[src/rtl/inertial_delay_pkg.sv]
// inertial_delay_pkg
//   Shared definitions for the inertial/transport delay filter:
//     - mode_e         : operating mode encoding (inertial = 0, transport = 1)
//     - *_DEFAULT      : default parameter values used by the filter and its channels
//     - clog2()        : constant ceil(log2) used to size the per-channel run counter
package inertial_delay_pkg;

    typedef enum logic {
        MODE_INERTIAL  = 1'b0,
        MODE_TRANSPORT = 1'b1
    } mode_e;

    localparam int unsigned CHANNELS_DEFAULT = 4;
    localparam int unsigned DELAY_DEFAULT    = 10;
    localparam int unsigned GCW_DEFAULT      = 8;

    // ceil(log2(value)); returns 0 for value <= 1.
    function automatic int unsigned clog2(input int unsigned value);
        int unsigned result;
        int unsigned remaining;
        result    = 0;
        remaining = (value > 0) ? value - 1 : 0;
        while (remaining > 0) begin
            result    = result + 1;
            remaining = remaining >> 1;
        end
        return result;
    endfunction

endpackage

[src/rtl/inertial_delay_chan.sv]
// inertial_delay_chan
//   One channel of the inertial/transport delay filter.
//   Inertial mode: a din level must be seen on DELAY consecutive edges before it reaches dout;
//   shorter excursions are dropped. Transport mode: dout is din delayed by exactly DELAY edges
//   through a shift line whose final stage is the dout register itself.
//
//   Optional feature (macro INERTIAL_DELAY_GLITCH_CNT_EN): saturating count of pulses swallowed
//   in inertial mode, cleared by glitch_clr.
//
// Ports:
//   clock      in   rising-edge clock
//   reset      in   synchronous active-high reset
//   mode_cur   in   registered mode shared by all channels
//   flush      in   mode is changing this edge: drop in-flight changes, hold dout
//   din        in   channel input
//   glitch_clr in   clear glitch counter (macro only)
//   glitch_cnt out  swallowed-pulse count (macro only)
//   dout       out  delayed/filtered output
//   pending    out  a din change is in flight (forced low while reset is asserted)
module inertial_delay_chan
    import inertial_delay_pkg::*;
#(
    parameter int unsigned DELAY = DELAY_DEFAULT
`ifdef INERTIAL_DELAY_GLITCH_CNT_EN
    ,
    parameter int unsigned GCW   = GCW_DEFAULT
`endif
) (
    input  logic           clock,
    input  logic           reset,
    input  mode_e          mode_cur,
    input  logic           flush,
    input  logic           din,
`ifdef INERTIAL_DELAY_GLITCH_CNT_EN
    input  logic           glitch_clr,
    output logic [GCW-1:0] glitch_cnt,
`endif
    output logic           dout,
    output logic           pending
);

    localparam int unsigned CW = clog2(DELAY + 1);
    // dout_q is the last transport stage, so only DELAY-1 extra taps are stored.
    localparam int unsigned SW = (DELAY > 1) ? DELAY - 1 : 1;
    localparam logic [CW-1:0] CNT_LAST = CW'(DELAY - 1);

    logic [CW-1:0] cnt_q, cnt_d;
    logic [SW-1:0] shift_q, shift_d, shifted;
    logic          dout_q, dout_d;
    logic          line_out;
    logic          taps_differ;

    // Shift din into tap 0; the top tap falls off into dout.
    assign shifted     = SW'({shift_q, din});
    assign line_out    = (DELAY == 1) ? din : shift_q[SW-1];
    assign taps_differ = (DELAY > 1) && (shift_q != {SW{dout_q}});

    always_comb begin
        cnt_d   = cnt_q;
        shift_d = shift_q;
        dout_d  = dout_q;
        if (flush) begin
            // Restart in the new mode from a clean state that matches dout.
            cnt_d   = '0;
            shift_d = {SW{dout_q}};
        end else if (mode_cur == MODE_TRANSPORT) begin
            shift_d = shifted;
            dout_d  = line_out;
        end else begin
            if (din == dout_q) begin
                cnt_d = '0;
            end else if (cnt_q == CNT_LAST) begin
                dout_d = din;
                cnt_d  = '0;
            end else begin
                cnt_d = cnt_q + 1'b1;
            end
        end
    end

    always_ff @(posedge clock) begin
        if (reset) begin
            cnt_q   <= '0;
            shift_q <= '0;
            dout_q  <= 1'b0;
        end else begin
            cnt_q   <= cnt_d;
            shift_q <= shift_d;
            dout_q  <= dout_d;
        end
    end

    always_comb begin
        pending = 1'b0;
        if (!reset) begin
            pending = (din != dout_q);
            if (mode_cur == MODE_TRANSPORT) begin
                pending = pending | taps_differ;
            end
        end
    end

    assign dout = dout_q;

`ifdef INERTIAL_DELAY_GLITCH_CNT_EN
    logic [GCW-1:0] glitch_q, glitch_d;
    logic           swallow;

    // A partial run that ends with din back at the dout level is a swallowed pulse.
    assign swallow = !flush && (mode_cur == MODE_INERTIAL) && (cnt_q != '0) && (din == dout_q);

    always_comb begin
        glitch_d = glitch_q;
        if (glitch_clr) begin
            glitch_d = '0;
        end else if (swallow && (glitch_q != '1)) begin
            glitch_d = glitch_q + 1'b1;
        end
    end

    always_ff @(posedge clock) begin
        if (reset) begin
            glitch_q <= '0;
        end else begin
            glitch_q <= glitch_d;
        end
    end

    assign glitch_cnt = glitch_q;
`endif

endmodule

[src/rtl/inertial_delay_filter.sv]
// inertial_delay_filter
//   Clocked replacement for continuous-assign wire delays. Each of CHANNELS 1-bit inputs is
//   delayed by DELAY clock cycles, either inertially (pulses shorter than DELAY are dropped)
//   or as a pure transport delay. A change of mode flushes all channels on the edge where it
//   is seen; the new mode takes effect from the following edge.
//
//   Optional feature macro: INERTIAL_DELAY_GLITCH_CNT_EN adds glitch_clr/glitch_cnt, a
//   per-channel saturating count of pulses swallowed in inertial mode.
//
// Parameters:
//   CHANNELS  number of independent channels (>= 1)
//   DELAY     delay in clock cycles (>= 1)
//   GCW       glitch counter width per channel (macro only)
//
// Ports:
//   clock       in   rising-edge clock
//   reset       in   synchronous active-high reset
//   mode        in   0 = inertial, 1 = transport; sampled every edge
//   din         in   [CHANNELS]      channel inputs
//   glitch_clr  in   clears all glitch counters (macro only)
//   glitch_cnt  out  [CHANNELS*GCW]  channel i at [i*GCW +: GCW] (macro only)
//   dout        out  [CHANNELS]      delayed/filtered outputs
//   pending     out  [CHANNELS]      channel has a change in flight
module inertial_delay_filter
    import inertial_delay_pkg::*;
#(
    parameter int unsigned CHANNELS = CHANNELS_DEFAULT,
    parameter int unsigned DELAY    = DELAY_DEFAULT,
    parameter int unsigned GCW      = GCW_DEFAULT
) (
    input  logic                    clock,
    input  logic                    reset,
    input  logic                    mode,
    input  logic [CHANNELS-1:0]     din,
`ifdef INERTIAL_DELAY_GLITCH_CNT_EN
    input  logic                    glitch_clr,
    output logic [CHANNELS*GCW-1:0] glitch_cnt,
`endif
    output logic [CHANNELS-1:0]     dout,
    output logic [CHANNELS-1:0]     pending
);

    if ((CHANNELS == 0) || (DELAY == 0) || (GCW == 0)) begin : g_bad_params
        $error("inertial_delay_filter: CHANNELS, DELAY and GCW must all be >= 1");
    end

    mode_e mode_q;
    logic  flush;

    assign flush = (mode_e'(mode) != mode_q);

    always_ff @(posedge clock) begin
        if (reset) begin
            mode_q <= MODE_INERTIAL;
        end else begin
            mode_q <= mode_e'(mode);
        end
    end

    for (genvar ch = 0; ch < CHANNELS; ch++) begin : g_chan
        inertial_delay_chan #(
            .DELAY (DELAY)
`ifdef INERTIAL_DELAY_GLITCH_CNT_EN
            ,
            .GCW   (GCW)
`endif
        ) u_chan (
            .clock      (clock),
            .reset      (reset),
            .mode_cur   (mode_q),
            .flush      (flush),
            .din        (din[ch]),
`ifdef INERTIAL_DELAY_GLITCH_CNT_EN
            .glitch_clr (glitch_clr),
            .glitch_cnt (glitch_cnt[ch*GCW +: GCW]),
`endif
            .dout       (dout[ch]),
            .pending    (pending[ch])
        );
    end

endmodule

[config.mk]
export PLATFORM = ihp-sg13g2
export DESIGN_NAME = inertial_delay_filter
export DESIGN_NICKNAME = d
export VERILOG_FILES = /design/src/rtl/inertial_delay_pkg.sv /design/src/rtl/inertial_delay_chan.sv /design/src/rtl/inertial_delay_filter.sv
export SDC_FILE = /design/constraint.sdc
export NUM_CORES = 1
export LEC_CHECK = 0
export ABC_AREA = 1
export BUFFER_PORTS_ARGS = -buffer_cell sg13g2_buf_2
export CAP_MARGIN = 0
export CELL_PAD_IN_SITES_DETAIL_PLACEMENT = 1
export CELL_PAD_IN_SITES_GLOBAL_PLACEMENT = 2
export CORE_ASPECT_RATIO = 1.4
export CORE_MARGIN = 22
export CORE_UTILIZATION = 40
export CTS_CLUSTER_DIAMETER = 100
export DETAILED_ROUTE_END_ITERATION = 16
export PLACE_DENSITY = 0.83
export SYNTH_ARGS = -nofsm -noshare
export SYNTH_HDL_FRONTEND = slang
export SYNTH_SLANG_ARGS = --single-unit
[constraint.sdc]
create_clock -name clock -period 0.9 [get_ports clock]
set_input_delay 0.045 -clock clock [delete_from_list [all_inputs] [get_ports clock]]
set_output_delay 0.045 -clock clock [all_outputs]
set_load 0.02 [all_outputs]
Yosys cells after proc, flatten, opt, wreduce, memory -nomap -nowiden:

Index checks and enable logic that the tools add are counted.

* memory bits (read-only): 0
* input port bits: 7
* bits in registers: 57
* logic and storage cells: 89
* output and inout bits: 8
* memories: 0
* bits in latches: 0
* memory bits (writable): 0

* equal/unequal tests: 21
* bitwise logic cells: 5
* magnitude comparators: 0
* reduce and logical (&&, ||, !) cells: 10
* shift-type cells: 0
* divide/modulo/power cells: 0
* $mul: 0
* multiplexer cells: 36
* add/sub/neg operators: 4

Operators by type and width (number)
* $mux W9: 8
* $ne A9 B9 Y1: 4
* $mux W4: 8
* $mux W1: 20
* $add A4 B1 Y4 const B: 4
* $eq A4 B4 Y1 const B: 4
* $reduce_and A3 Y1: 4
* $reduce_bool A2 Y1: 5
* $ne A2 B2 Y1 const B: 4
* $ne A1 B1 Y1: 5
* $eq A1 B1 Y1: 4
* $or A1 B1 Y1: 4
* $reduce_or A2 Y1: 1
* $not A1 Y1: 1

Logic depth before layout (Yosys ltp):

Gate-level depths: netlist of run 1.

* depth in word-level cells: 4
* gate-level depth with buffers: 7
* gate-level depth less buffers: 7

Cells and area by module:

Synthesis of run 1 repeated with hierarchy kept, for this count alone.

* cell total of the unflattened synthesis: 380
* area total of the unflattened synthesis: 5588.2 µm²

Modules (own cells, without submodules)
* inertial_delay_chan: times used 4, cells each 94, seq. area each 685.8 µm², area each 1377.1 µm²
* inertial_delay_filter: times used 1, cells each 4, seq. area each 49.0 µm², area each 79.8 µm²

Worst setup path before layout of run 1:

No wires, ideal clock.

* path type: reg2reg
* start: register mode_q
* end: register g_chan[1].u_chan.shift_q[1]
* arrival time: 0.731 ns
* cell stages (with the launch flop): 8
* buffers on the path: 3
* setup slack: 0.045 ns
* cells stage by stage: dfrbpq_1 buf_8 nand2_2 buf_8 inv_2 buf_2 a221oi_1 nor2_1

* longest elaborated chain between the ends: 2
* elaborated cells on any way between the ends: 3
* those cells by class: eq/ne: 1; mux: 1; reduce/logical: 1

RTL lines
* start: declaration: line inertial_delay_filter.sv:47 `mode_e mode_q;`
* start signal: assignment: line inertial_delay_filter.sv:56 `mode_q <= mode_e'(mode);`
* $ne A1 B1 Y1: line inertial_delay_filter.sv:50 `assign flush = (mode_e'(mode) != mode_q);`
* $mux W9 or $reduce_bool A2 Y1 (tied branches)
* end signal: assignment: line inertial_delay_chan.sv:88 `shift_q <= shift_d;`
* end: declaration: line inertial_delay_chan.sv:48 `logic [SW-1:0] shift_q, shift_d, shifted;`

Several ways; a longest one is shown, not always the timed one.
A chain may end at the register's enable or synchronous reset.

Worst setup path in the final report of run 1:

* start: register g_chan[2].u_chan.dout_q
* end: output pending[2]

* longest elaborated chain between the ends: 4
* elaborated cells on any way between the ends: 5
* those cells by class: eq/ne: 2; mux: 2; bitwise: 1

RTL lines
* start: declaration: line inertial_delay_chan.sv:49 `logic dout_q, dout_d;`
* start signal: assignment: line inertial_delay_chan.sv:89 `dout_q <= dout_d;`
* $ne A9 B9 Y1 or $ne A1 B1 Y1 (tied branches): line inertial_delay_chan.sv:56, inertial_delay_chan.sv:96
* $or A1 B1 Y1: line inertial_delay_chan.sv:98 `pending = pending | taps_differ;`
* $mux W1 *: line inertial_delay_chan.sv:97 `if (mode_cur == MODE_TRANSPORT) begin`
* $mux W1 *: line inertial_delay_chan.sv:95 `if (!reset) begin`
* end: declaration: line inertial_delay_filter.sv:40 `output logic [CHANNELS-1:0] pending`

Every way passes the cells marked *; elsewhere a longest branch is shown, timed or not.

==> impl_metrics.yaml, run 1 <==
status:
  outcome: "complete, but fails checks"
  violations: "max-fanout violations, negative setup slack"
route:
  vias_per_cell: 5.36
  wl_metal4_um: 136
  wl_metal3_um: 4130
  vias: 2773
  drc: 0
  wirelength_um: 10900
  wl_metal2_um: 6640
  detail_route.wl_per_cell_um: 21.1
  highest_layer: "Metal4"
  drt-initial-drc-count: 115
  ant_nets: 0
  firstDrtPassIters: 4
clock_network:
  clock_latency_ns: 0.34
  clock_sinks: 57
  clk_pin_slew_ns: 0.03
  htree_levels: 4
  clock-root-buffer: "buf_4"
  clk_path_buf_depth: 2
  cts_buffers: 17
  tritoncts: "done"
logic_synthesis:
  synthFlopType: "dfrbpq_1"
  syn_inst: 366
  ys_ff_latch: 57
  synth_area_leaders: "dfrbpq_1 50%, nor2_1 12%, a221oi_1 9.4%, nand2_1 6.5%, nand3_1 2.6%"
  ys_seq_area_share_pct: 50.1
  synth_most_common_cell: "nor2_1"
  synth_common_cells: "91 x nor2_1, 57 x dfrbpq_1, 50 x nand2_1"
  synth_cell_types: 28
  yosysTopAreaCell: "dfrbpq_1"
  syn_avg_cell_area_um2: 15.2
  ys_warn_count: 1
  syn_area_um2: 5570
  synth_top_cell_area_share_pct: 50.1
sta:
  min_period_over_period_pct: 122
  setup_violations: 60
  slew_violations: 0
  tightestPinTransition_ns: 0.195
  hold_violations: 0
  timing.fmax_mhz: 909
  finalClockSkew_ns: 0.00699
  setup_tns_ns: -4.60
  post-route-min-period_ns: 1.10
  drv_fanout: 1
  hold-worst-slack_ns: 0.0245
  setup_ws_ns: -0.201
  rsz0062_at_grt: "true"
  slew_headroom_pct: 92.2
worst_setup_path:
  cp_cell_sequence: "buf_8 -> nand2_2 -> nor2_1 -> nand3_1 -> nand3_1 -> a21oi_2 -> buf_8"
  reg2regPathDepth: 9
  worst-path-stages: 7
  path_buf_inv: 2
  cp.arrival_ns: 1.06
  slowest_delay_ns: 0.20
  cp_data_required_time_ns: 0.85
  cp_top_family: "simple AND/OR/NAND/NOR gates"
  crit_type: "reg2out"
  worst-path-max-fanout: 4
  cp-end-kind: "output port"
  slowest_stage: "dfrbpq_2"
  worstSetupStartpointType: "flop"
power_and_ir_drop:
  swShare_pct: 17.5
  peakVddDrop_v: 0.00934
  p_int_w: 0.00512
  pwr-share-seq_pct: 57.3
  p_switching_w: 0.00109
  comb_power_share_pct: 8.4
  power.density_nw_per_um2: 831
  power_frac_clock_pct: 34.3
  p_leak_nw: 375
floorplan:
  n_tap_cell: 0
  io_pins: 15
  coreArea_um2: 13500
  rows: 36
  die_w_um: 144
  die_h_um: 184
  die-area_um2: 26400
  start_util_pct: 41.2
min_path:
  hold_path_depth: 4
  hold_path_class: "in2reg"
layout:
  num_antenna_cells: 0
  drive_above_1_share_pct: 23.8
  areaGrowthSynthToFinish_pct: 34.2
  layout.nets: 519
  postLayoutCellArea_um2: 7480
global_routing:
  grt_max_degree: 17
  grt-ovfl-total: 0
  grt_pass1_vias: 3005
  grt_util_all_layers_pct: 6.19
  antenna_found_initial: 0
  grt_pass1_wl_um: 18300
place:
  placed_area_um2: 6380
  gp_congestion: 0.473
  hpwl_um: 8010
  numPortBuffers: 14
job:
  maxCapViolCount: 0
==> metal layers <==
| layer | vias to the layer above | global-route usage (%) |
|---|---|---|
| Metal2 | 1232 | 16.6 |
| Metal4 | 0 | 0.123 |
| Metal1 | 1522 | - |
| Metal5 | - | 0 |
| Metal3 | 19 | 8.86 |
==> repair_timing <==
action,in CTS,in global routing
endpoints found under the setup margin,56,61
hold endpoints to repair,7,0
setup buffers,18,8
pin swaps,23,16
gates cloned,0,0
gates resized for setup,53,28
hold buffers,6,0
==> stage by stage <==
step / setup WS [ns] / total power [W] / util [%] / instances
floorplan: 0.0449 / 0.00384 / - / 422
detailed placement: -0.0719 / 0.00399 / 47.2 / 463
CTS: -0.212 / 0.00624 / 54.1 / 510
global route: -0.297 / 0.00645 / 55.3 / 517
global placement: -0.0201 / 0.00398 / 47.2 / 463
finish: -0.201 / 0.00621 / 55.3 / 517
==> flip-flops by register name, summed over array words and instances, names as in the netlist <==
| name | cells |
|---|---|
| g_chan.u_chan.cnt_q | 16 |
| g_chan.u_chan.dout | 4 |
| g_chan.u_chan.shift_q | 36 |
| mode_q | 1 |
==> cell type report <==
cell class	count	area, um^2
tie	57	414
timing repair buffer	95	1140
multi-input combinational	262	2540
inverter	22	131
clock buffer	17	392
clock inverter	7	38.1
sequential	57	2830
fill	922	6040
==> logic make-up after synthesis <==
logic type | after synthesis | synth area share [%]
other cells | 1 | 0.130
xor+xnor | 10 | 2.61
simple gates | 199 | 28.4
buf+inv | 46 | 6.48
compound gates | 53 | 12.3
flops | 57 | 50.1
==> power by group through the flow <==
stage / Clock (W) / Combinational, W / Sequential [W]
6_report: 0.00213 / 0.000524 / 0.00356
5_1_grt: 0.00230 / 0.000584 / 0.00356
4_1_cts: 0.00218 / 0.000498 / 0.00356
3_5_place_dp: 0 / 0.000411 / 0.00358
3_3_place_gp: 0 / 0.000401 / 0.00358
2_1_floorplan: 0 / 0.000274 / 0.00357
==> tightest hold or removal path, cell delays in order <==
cell	delay, ns
buf_2	0.07
o21ai_1	0.09
nand2_1	0.05
nor2b_1	0.07
==> path summary, 6_finish.rpt <==
kind                              from                         to  slack (ns)
max              g_chan[2].u_chan.dout                 pending[2]       -0.20
min                             din[3]      g_chan[3].u_chan.dout        0.02
max reg2reg                     mode_q  g_chan[1].u_chan.cnt_q[3]       -0.13
min reg2reg  g_chan[1].u_chan.cnt_q[2]  g_chan[1].u_chan.cnt_q[2]        0.30
==> placed cells by master, fill, tap and decap left out, types with 16 or more instances in the layout <==
cell type and n:
tiehi 57, nand2_1 42, dfrbpq_1 39, a221oi_1 36, nor2_1 83, buf_2 28
buf_8 33, nand3_1 16, inv_1 25, dfrbpq_2 18, buf_1 39
Power figures use the tool's default switching activity.
==> run 2: changes to the inputs <==
--- a/config.mk
+++ b/config.mk
@@ -8,11 +8,11 @@
 export ABC_AREA = 1
 export BUFFER_PORTS_ARGS = -buffer_cell sg13g2_buf_2
 export CAP_MARGIN = 0
-export CELL_PAD_IN_SITES_DETAIL_PLACEMENT = 1
-export CELL_PAD_IN_SITES_GLOBAL_PLACEMENT = 2
+export CELL_PAD_IN_SITES_DETAIL_PLACEMENT = 0
+export CELL_PAD_IN_SITES_GLOBAL_PLACEMENT = 1
 export CORE_ASPECT_RATIO = 1.4
 export CORE_MARGIN = 22
-export CORE_UTILIZATION = 40
+export CORE_UTILIZATION = 48
 export CTS_CLUSTER_DIAMETER = 100
 export DETAILED_ROUTE_END_ITERATION = 16
 export PLACE_DENSITY = 0.83
==> impl_metrics.yaml, run 2 (synthesized netlist as in run 1, its figures left out) <==
global_routing:
  grt-ovfl-total: 0
  grt_max_degree: 17
  grt_pass1_vias: 2804
  antenna_found_initial: 0
  grt_pass1_wl_um: 16400
  grt_util_all_layers_pct: 6.39
layout:
  postLayoutCellArea_um2: 7660
  areaGrowthSynthToFinish_pct: 37.5
  num_antenna_cells: 0
  largest_register_ffs: 36
  drive_above_1_share_pct: 28.1
  final_common_cell: "nor2_1"
  regMostFlops: "g_chan.u_chan.shift_q"
  final_cell_mix: "72 x nor2_1, 57 x tiehi, 41 x buf_1, 38 x nand2_1, 37 x buf_8"
  layout.nets: 525
power_and_ir_drop:
  power_frac_clock_pct: 34.2
  p_switching_w: 0.00110
  peakVddDrop_v: 0.00660
  fin_total_pwr_w: 0.00623
  p_leak_nw: 281
  swShare_pct: 17.6
  comb_power_share_pct: 8.6
  p_int_w: 0.00513
  pwr-share-seq_pct: 57.2
  power.density_nw_per_um2: 813
min_path:
  hold_path_depth: 4
  hold_path_class: "in2reg"
  whs_endpoint: "g_chan[3].u_chan.dout"
  holdCritStartpoint: "din[3]"
worst_setup_path:
  regToRegSetupSlack_ns: -0.14
  r2r-end: "g_chan[0].u_chan.shift_q[5]"
  crit_type: "reg2out"
  cp_data_required_time_ns: 0.85
  cp.arrival_ns: 1.02
  reg2regPathDepth: 9
  worst-path-max-fanout: 2
  cp-end-kind: "output port"
  reg2reg_from: "mode_q"
  worstSetupStartpointType: "flop"
  cp-startpoint: "g_chan[2].u_chan.dout"
sta:
  min_period_over_period_pct: 119
  setup_ws_ns: -0.170
  timing.fmax_mhz: 935
  slew_headroom_pct: 92.5
  setup_violations: 60
  tightestPinTransition_ns: 0.187
  post-route-min-period_ns: 1.07
  drv_fanout: 1
  finalClockSkew_ns: 0.00307
  slew_violations: 0
  rsz0062_at_grt: "true"
  hold_violations: 0
floorplan:
  io_pins: 15
  start_util_pct: 49.2
  n_tap_cell: 0
  rows: 33
  die_h_um: 171
  die-area_um2: 23200
  coreArea_um2: 11300
  die_w_um: 135
clock_network:
  clock_sinks: 57
  tritoncts: "done"
  clk_pin_slew_ns: 0.03
  clock-root-buffer: "buf_4"
  cts_buffers: 17
  clk_path_buf_depth: 2
  htree_levels: 4
  clock_latency_ns: 0.33
job:
  maxCapViolCount: 0
place:
  hpwl_um: 6790
  gp_congestion: 0.471
  numPortBuffers: 14
  placed_area_um2: 6360
route:
  firstDrtPassIters: 4
  vias_per_cell: 5.36
  vias: 2803
  wirelength_um: 10300
  drc: 0
  detail_route.wl_per_cell_um: 19.7
  drt-initial-drc-count: 95
  ant_nets: 0
status:
  outcome: "complete, but fails checks"
  violations: "max-fanout violations, negative setup slack"
-- run 2: worst max-delay path by stage --
| stage | cells after the start | endpoint | slack, ns |
|---|---|---|---|
| after global placement | 5 | g_chan[2].u_chan.shift_q[7] | 0.01 |
| after detailed placement | 6 | g_chan[0].u_chan.cnt_q[3] | -0.04 |
| after CTS | 8 | pending[2] | -0.18 |
| final | 5 | pending[2] | -0.17 |
| after floorplan | 7 | g_chan[1].u_chan.shift_q[1] | 0.04 |
| after global routing | 5 | pending[2] | -0.26 |
-- run 2: metal layers --
layer | GRT usage (%) | wire length (um) | vias up
Metal5 | 0 | 4 | -
Metal4 | 0 | 279 | 2
Metal3 | 9.03 | 3860 | 65
Metal2 | 17.6 | 6150 | 1209
Metal1 | - | - | 1527
-- run 2: timing repair --
item	CTS	global route
endpoints found under the hold margin	7	0
hold buffers	7	0
setup buffers	18	18
endpoints found under the setup margin	39	61
pin swaps	21	34
cloned	0	0
gates resized for setup	64	46
-- run 2: power groups by stage --
stage               logic, W  clock network, W  registers (W)
global route        0.000590           0.00229        0.00357
detailed placement  0.000391                 0        0.00358
floorplan           0.000274                 0        0.00357
global placement    0.000389                 0        0.00358
finish              0.000535           0.00213        0.00356
CTS                 0.000472           0.00217        0.00356
-- run 2: layout make-up --
| class | count | area (um^2) |
|---|---|---|
| Clock buffer | 17 | 392 |
| Clock inverter | 7 | 38.1 |
| Fill cell | 572 | 3660 |
| Inverter | 22 | 138 |
| Multi-Input combinational cell | 262 | 2600 |
| Sequential cell | 57 | 2830 |
| Tie cell | 57 | 414 |
| Timing Repair Buffer | 101 | 1240 |
-- run 2: critical path, cell delays in order, from the launching register on --
cell and delay [ns]:
dfrbpq_2 0.20, buf_2 0.10, xor2_1 0.13, inv_1 0.05
a21oi_1 0.09, buf_2 0.12
-- run 2: per-stage QoR --
step,setup TNS [ns],setup slack (ns),hold WS (ns),util [%],cells
floorplan,0,0.0449,0.135,-,422
global placement,0,0.0115,0.237,56.2,457
detailed placement,-0.208,-0.0357,0.242,56.2,457
CTS,-3.53,-0.185,0.00821,64.6,506
global route,-8.43,-0.261,0.0377,67.7,523
finish,-5.10,-0.170,0.0340,67.7,523
==> run 3: changes to the inputs <==
--- a/config.mk
+++ b/config.mk
@@ -5,14 +5,13 @@
 export SDC_FILE = /design/constraint.sdc
 export NUM_CORES = 1
 export LEC_CHECK = 0
-export ABC_AREA = 1
 export BUFFER_PORTS_ARGS = -buffer_cell sg13g2_buf_2
 export CAP_MARGIN = 0
 export CELL_PAD_IN_SITES_DETAIL_PLACEMENT = 0
 export CELL_PAD_IN_SITES_GLOBAL_PLACEMENT = 1
 export CORE_ASPECT_RATIO = 1.4
 export CORE_MARGIN = 22
-export CORE_UTILIZATION = 48
+export CORE_UTILIZATION = 49
 export CTS_CLUSTER_DIAMETER = 100
 export DETAILED_ROUTE_END_ITERATION = 16
 export PLACE_DENSITY = 0.83
==> impl_metrics.yaml, run 3 <==
status:
  outcome: "complete, but fails checks"
  violations: "max-fanout violations, negative setup slack"
layout:
  areaGrowthSynthToFinish_pct: 35.9
  layoutNonFillerInstCount: 610
  layout.nets: 612
  postLayoutCellArea_um2: 9000
  regMostFlops: "g_chan.u_chan.shift_q"
  num_antenna_cells: 0
  final_common_cell: "nor3_1"
  drive_above_1_share_pct: 28.7
  final_cell_mix: "58 x nor3_1, 57 x tiehi, 46 x buf_1, 45 x nand2b_1"
  largest_register_ffs: 36
place:
  numPortBuffers: 14
  placed_area_um2: 7480
  gp_congestion: 0.466
  hpwl_um: 8650
  numPlacedInstances: 552
global_routing:
  grt_max_degree: 17
  grt_pass1_vias: 3396
  antenna_found_initial: 0
  grt_util_all_layers_pct: 6.83
  grt_pass1_wl_um: 20100
  grt-ovfl-total: 0
worst_setup_path:
  cp.arrival_ns: 1.12
  reg2regPathDepth: 8
  cp_data_required_time_ns: 0.85
  slowest_stage: "dfrbpq_2"
  worstSetupStartpointType: "flop"
  cp-end-kind: "output port"
  cp_cell_sequence: "buf_8 -> and4_1 -> nand4_1 -> nand3_1 -> o21ai_1 -> buf_2"
  reg2reg_from: "mode_q"
  worst-path-max-fanout: 3
  regToRegSetupSlack_ns: -0.16
  r2r-end: "g_chan[2].u_chan.cnt_q[3]"
  crit_type: "reg2out"
  slowest_delay_ns: 0.20
route:
  wl_metal2_um: 7500
  firstDrtPassIters: 4
  wl_metal3_um: 4980
  drc: 0
  ant_nets: 0
  detail_route.wl_per_cell_um: 21.1
  wl_metal4_um: 403
  vias: 3545
  drt-initial-drc-count: 210
  wirelength_um: 12900
  vias_per_cell: 5.81
min_path:
  whs_endpoint: "g_chan[3].u_chan.dout"
  hold_path_depth: 4
  hold_path_class: "in2reg"
  holdCritStartpoint: "din[3]"
clock_network:
  clock_sinks: 57
  clock_latency_ns: 0.34
  htree_levels: 4
  tritoncts: "done"
  cts_buffers: 17
  clock-root-buffer: "buf_4"
  clk_path_buf_depth: 2
  clk_pin_slew_ns: 0.03
logic_synthesis:
  syn_avg_cell_area_um2: 14.8
  synth_top_cell_area_share_pct: 42.2
  synth_common_cells: "76 x nor3_1, 57 x dfrbpq_1, 45 x nand2b_1"
  synth_area_leaders: "dfrbpq_1 42%, nor3_1 10%, and3_1 7.1%, nand2b_1 6.2%, and2_1 5.9%"
  ys_seq_area_share_pct: 42.2
  synth_most_common_cell: "nor3_1"
  syn_inst: 447
  syn_area_um2: 6620
  ys_warn_count: 1
  ys_ff_latch: 57
  synthFlopType: "dfrbpq_1"
  yosysTopAreaCell: "dfrbpq_1"
  synth_cell_types: 33
floorplan:
  rows: 36
  die_h_um: 182
  die-area_um2: 25800
  n_tap_cell: 0
  die_w_um: 142
  coreArea_um2: 13300
  io_pins: 15
  start_util_pct: 49.7
sta:
  timing.fmax_mhz: 858
  setup_ws_ns: -0.266
  rsz0062_at_grt: "true"
  hold_violations: 0
  slew_headroom_pct: 90.5
  post-route-min-period_ns: 1.17
  tightestPinTransition_ns: 0.237
  hold-worst-slack_ns: 0.0132
  slew_violations: 0
  setup_violations: 30
  finalClockSkew_ns: 0.00445
  min_period_over_period_pct: 130
  drv_fanout: 1
power_and_ir_drop:
  power.density_nw_per_um2: 723
  peakVddDrop_v: 0.0101
  fin_total_pwr_w: 0.00650
  p_leak_nw: 341
job:
  maxCapViolCount: 0
[run 3: cell count changes in the layout (fill, tap and decap cells not counted), moves of 14 or more]
| cell | before | now |
|---|---|---|
| a221oi_1 | 36 | 1 |
| nor3_1 | 4 | 58 |
| and3_1 | 1 | 37 |
| nand2b_1 | 5 | 45 |
| nand2_1 | 38 | 10 |
| and2_1 | 6 | 43 |
| nor3_2 | 5 | 19 |
| nor2_1 | 72 | 9 |
[run 3: worst max-delay path by stage]
stage | startpoint | to
4_1_cts | g_chan[3].u_chan.dout | pending[3]
5_1_grt | g_chan[3].u_chan.shift_q[5] | pending[3]
3_3_place_gp | mode_q | pending[3]
6_report | g_chan[3].u_chan.dout | pending[3]
3_5_place_dp | mode_q | g_chan[3].u_chan.shift_q[7]
2_1_floorplan | mode_q | g_chan[0].u_chan.dout
[run 3: metrics by stage]
stage,setup TNS (ns),setup WS (ns),utilization (%)
CTS,-4.91,-0.251,63.2
global placement,-0.0546,-0.0190,56.1
finish,-3.12,-0.266,67.5
floorplan,0,0.0436,-
detailed placement,-0.714,-0.0546,56.1
global route,-4.93,-0.360,67.5
[run 3: cell families (layout without fill, tap and decap cells)]
| logic type | Yosys count | after routing | synth area share, % |
|---|---|---|---|
| simple gates | 289 | 289 | 42.4 |
| flops | 57 | 57 | 42.2 |
| other cells | 1 | 57 | 0.110 |
| xor+xnor | 8 | 8 | 1.75 |
| compound gates | 37 | 37 | 5.37 |
| buf+inv | 51 | 158 | 7.10 |
| mux | 4 | 4 | 1.10 |
[run 3: per-layer routing]
| layer | track usage, % | share of wire (%) | vias to the layer above |
|---|---|---|---|
| Metal1 | - | - | 1848 |
| Metal2 | 18.1 | 58 | 1612 |
| Metal3 | 9.86 | 39 | 85 |
| Metal4 | 0.267 | 3.1 | 0 |
| Metal5 | 0 | 0 | - |
[run 3: timing repair]
action	4_1_cts	5_1_grt
hold endpoints to repair	4	3
setup buffers	21	10
endpoints found under the setup margin	33	62
resized for setup	67	74
hold buffers	4	2
pin swaps	32	23
[run 3: cell type report]
cell class / count / area, um^2
inverter: 8 / 56.2
sequential: 57 / 2840
clock buffer: 17 / 392
timing repair buffer: 126 / 1600
multi-input combinational: 338 / 3660
fill: 639 / 4330
tie: 57 / 414
clock inverter: 7 / 38.1
[run 3: power breakdown]
group	internal, W	total, W	switching (W)
clock network	0.00136	0.00213	0.000773
logic	0.000395	0.000741	0.000346
registers	0.00356	0.00363	0.0000641
total	0.00532	0.00650	0.00118
[run 3: critical path: cells and delay by family, from the launching register on]
kind                   cells  cell delay [ns]
DFF                        1             0.20
AOI/OAI and AO/OA          1             0.08
buffers and inverters      2             0.20
and+or+nand+nor            3             0.31
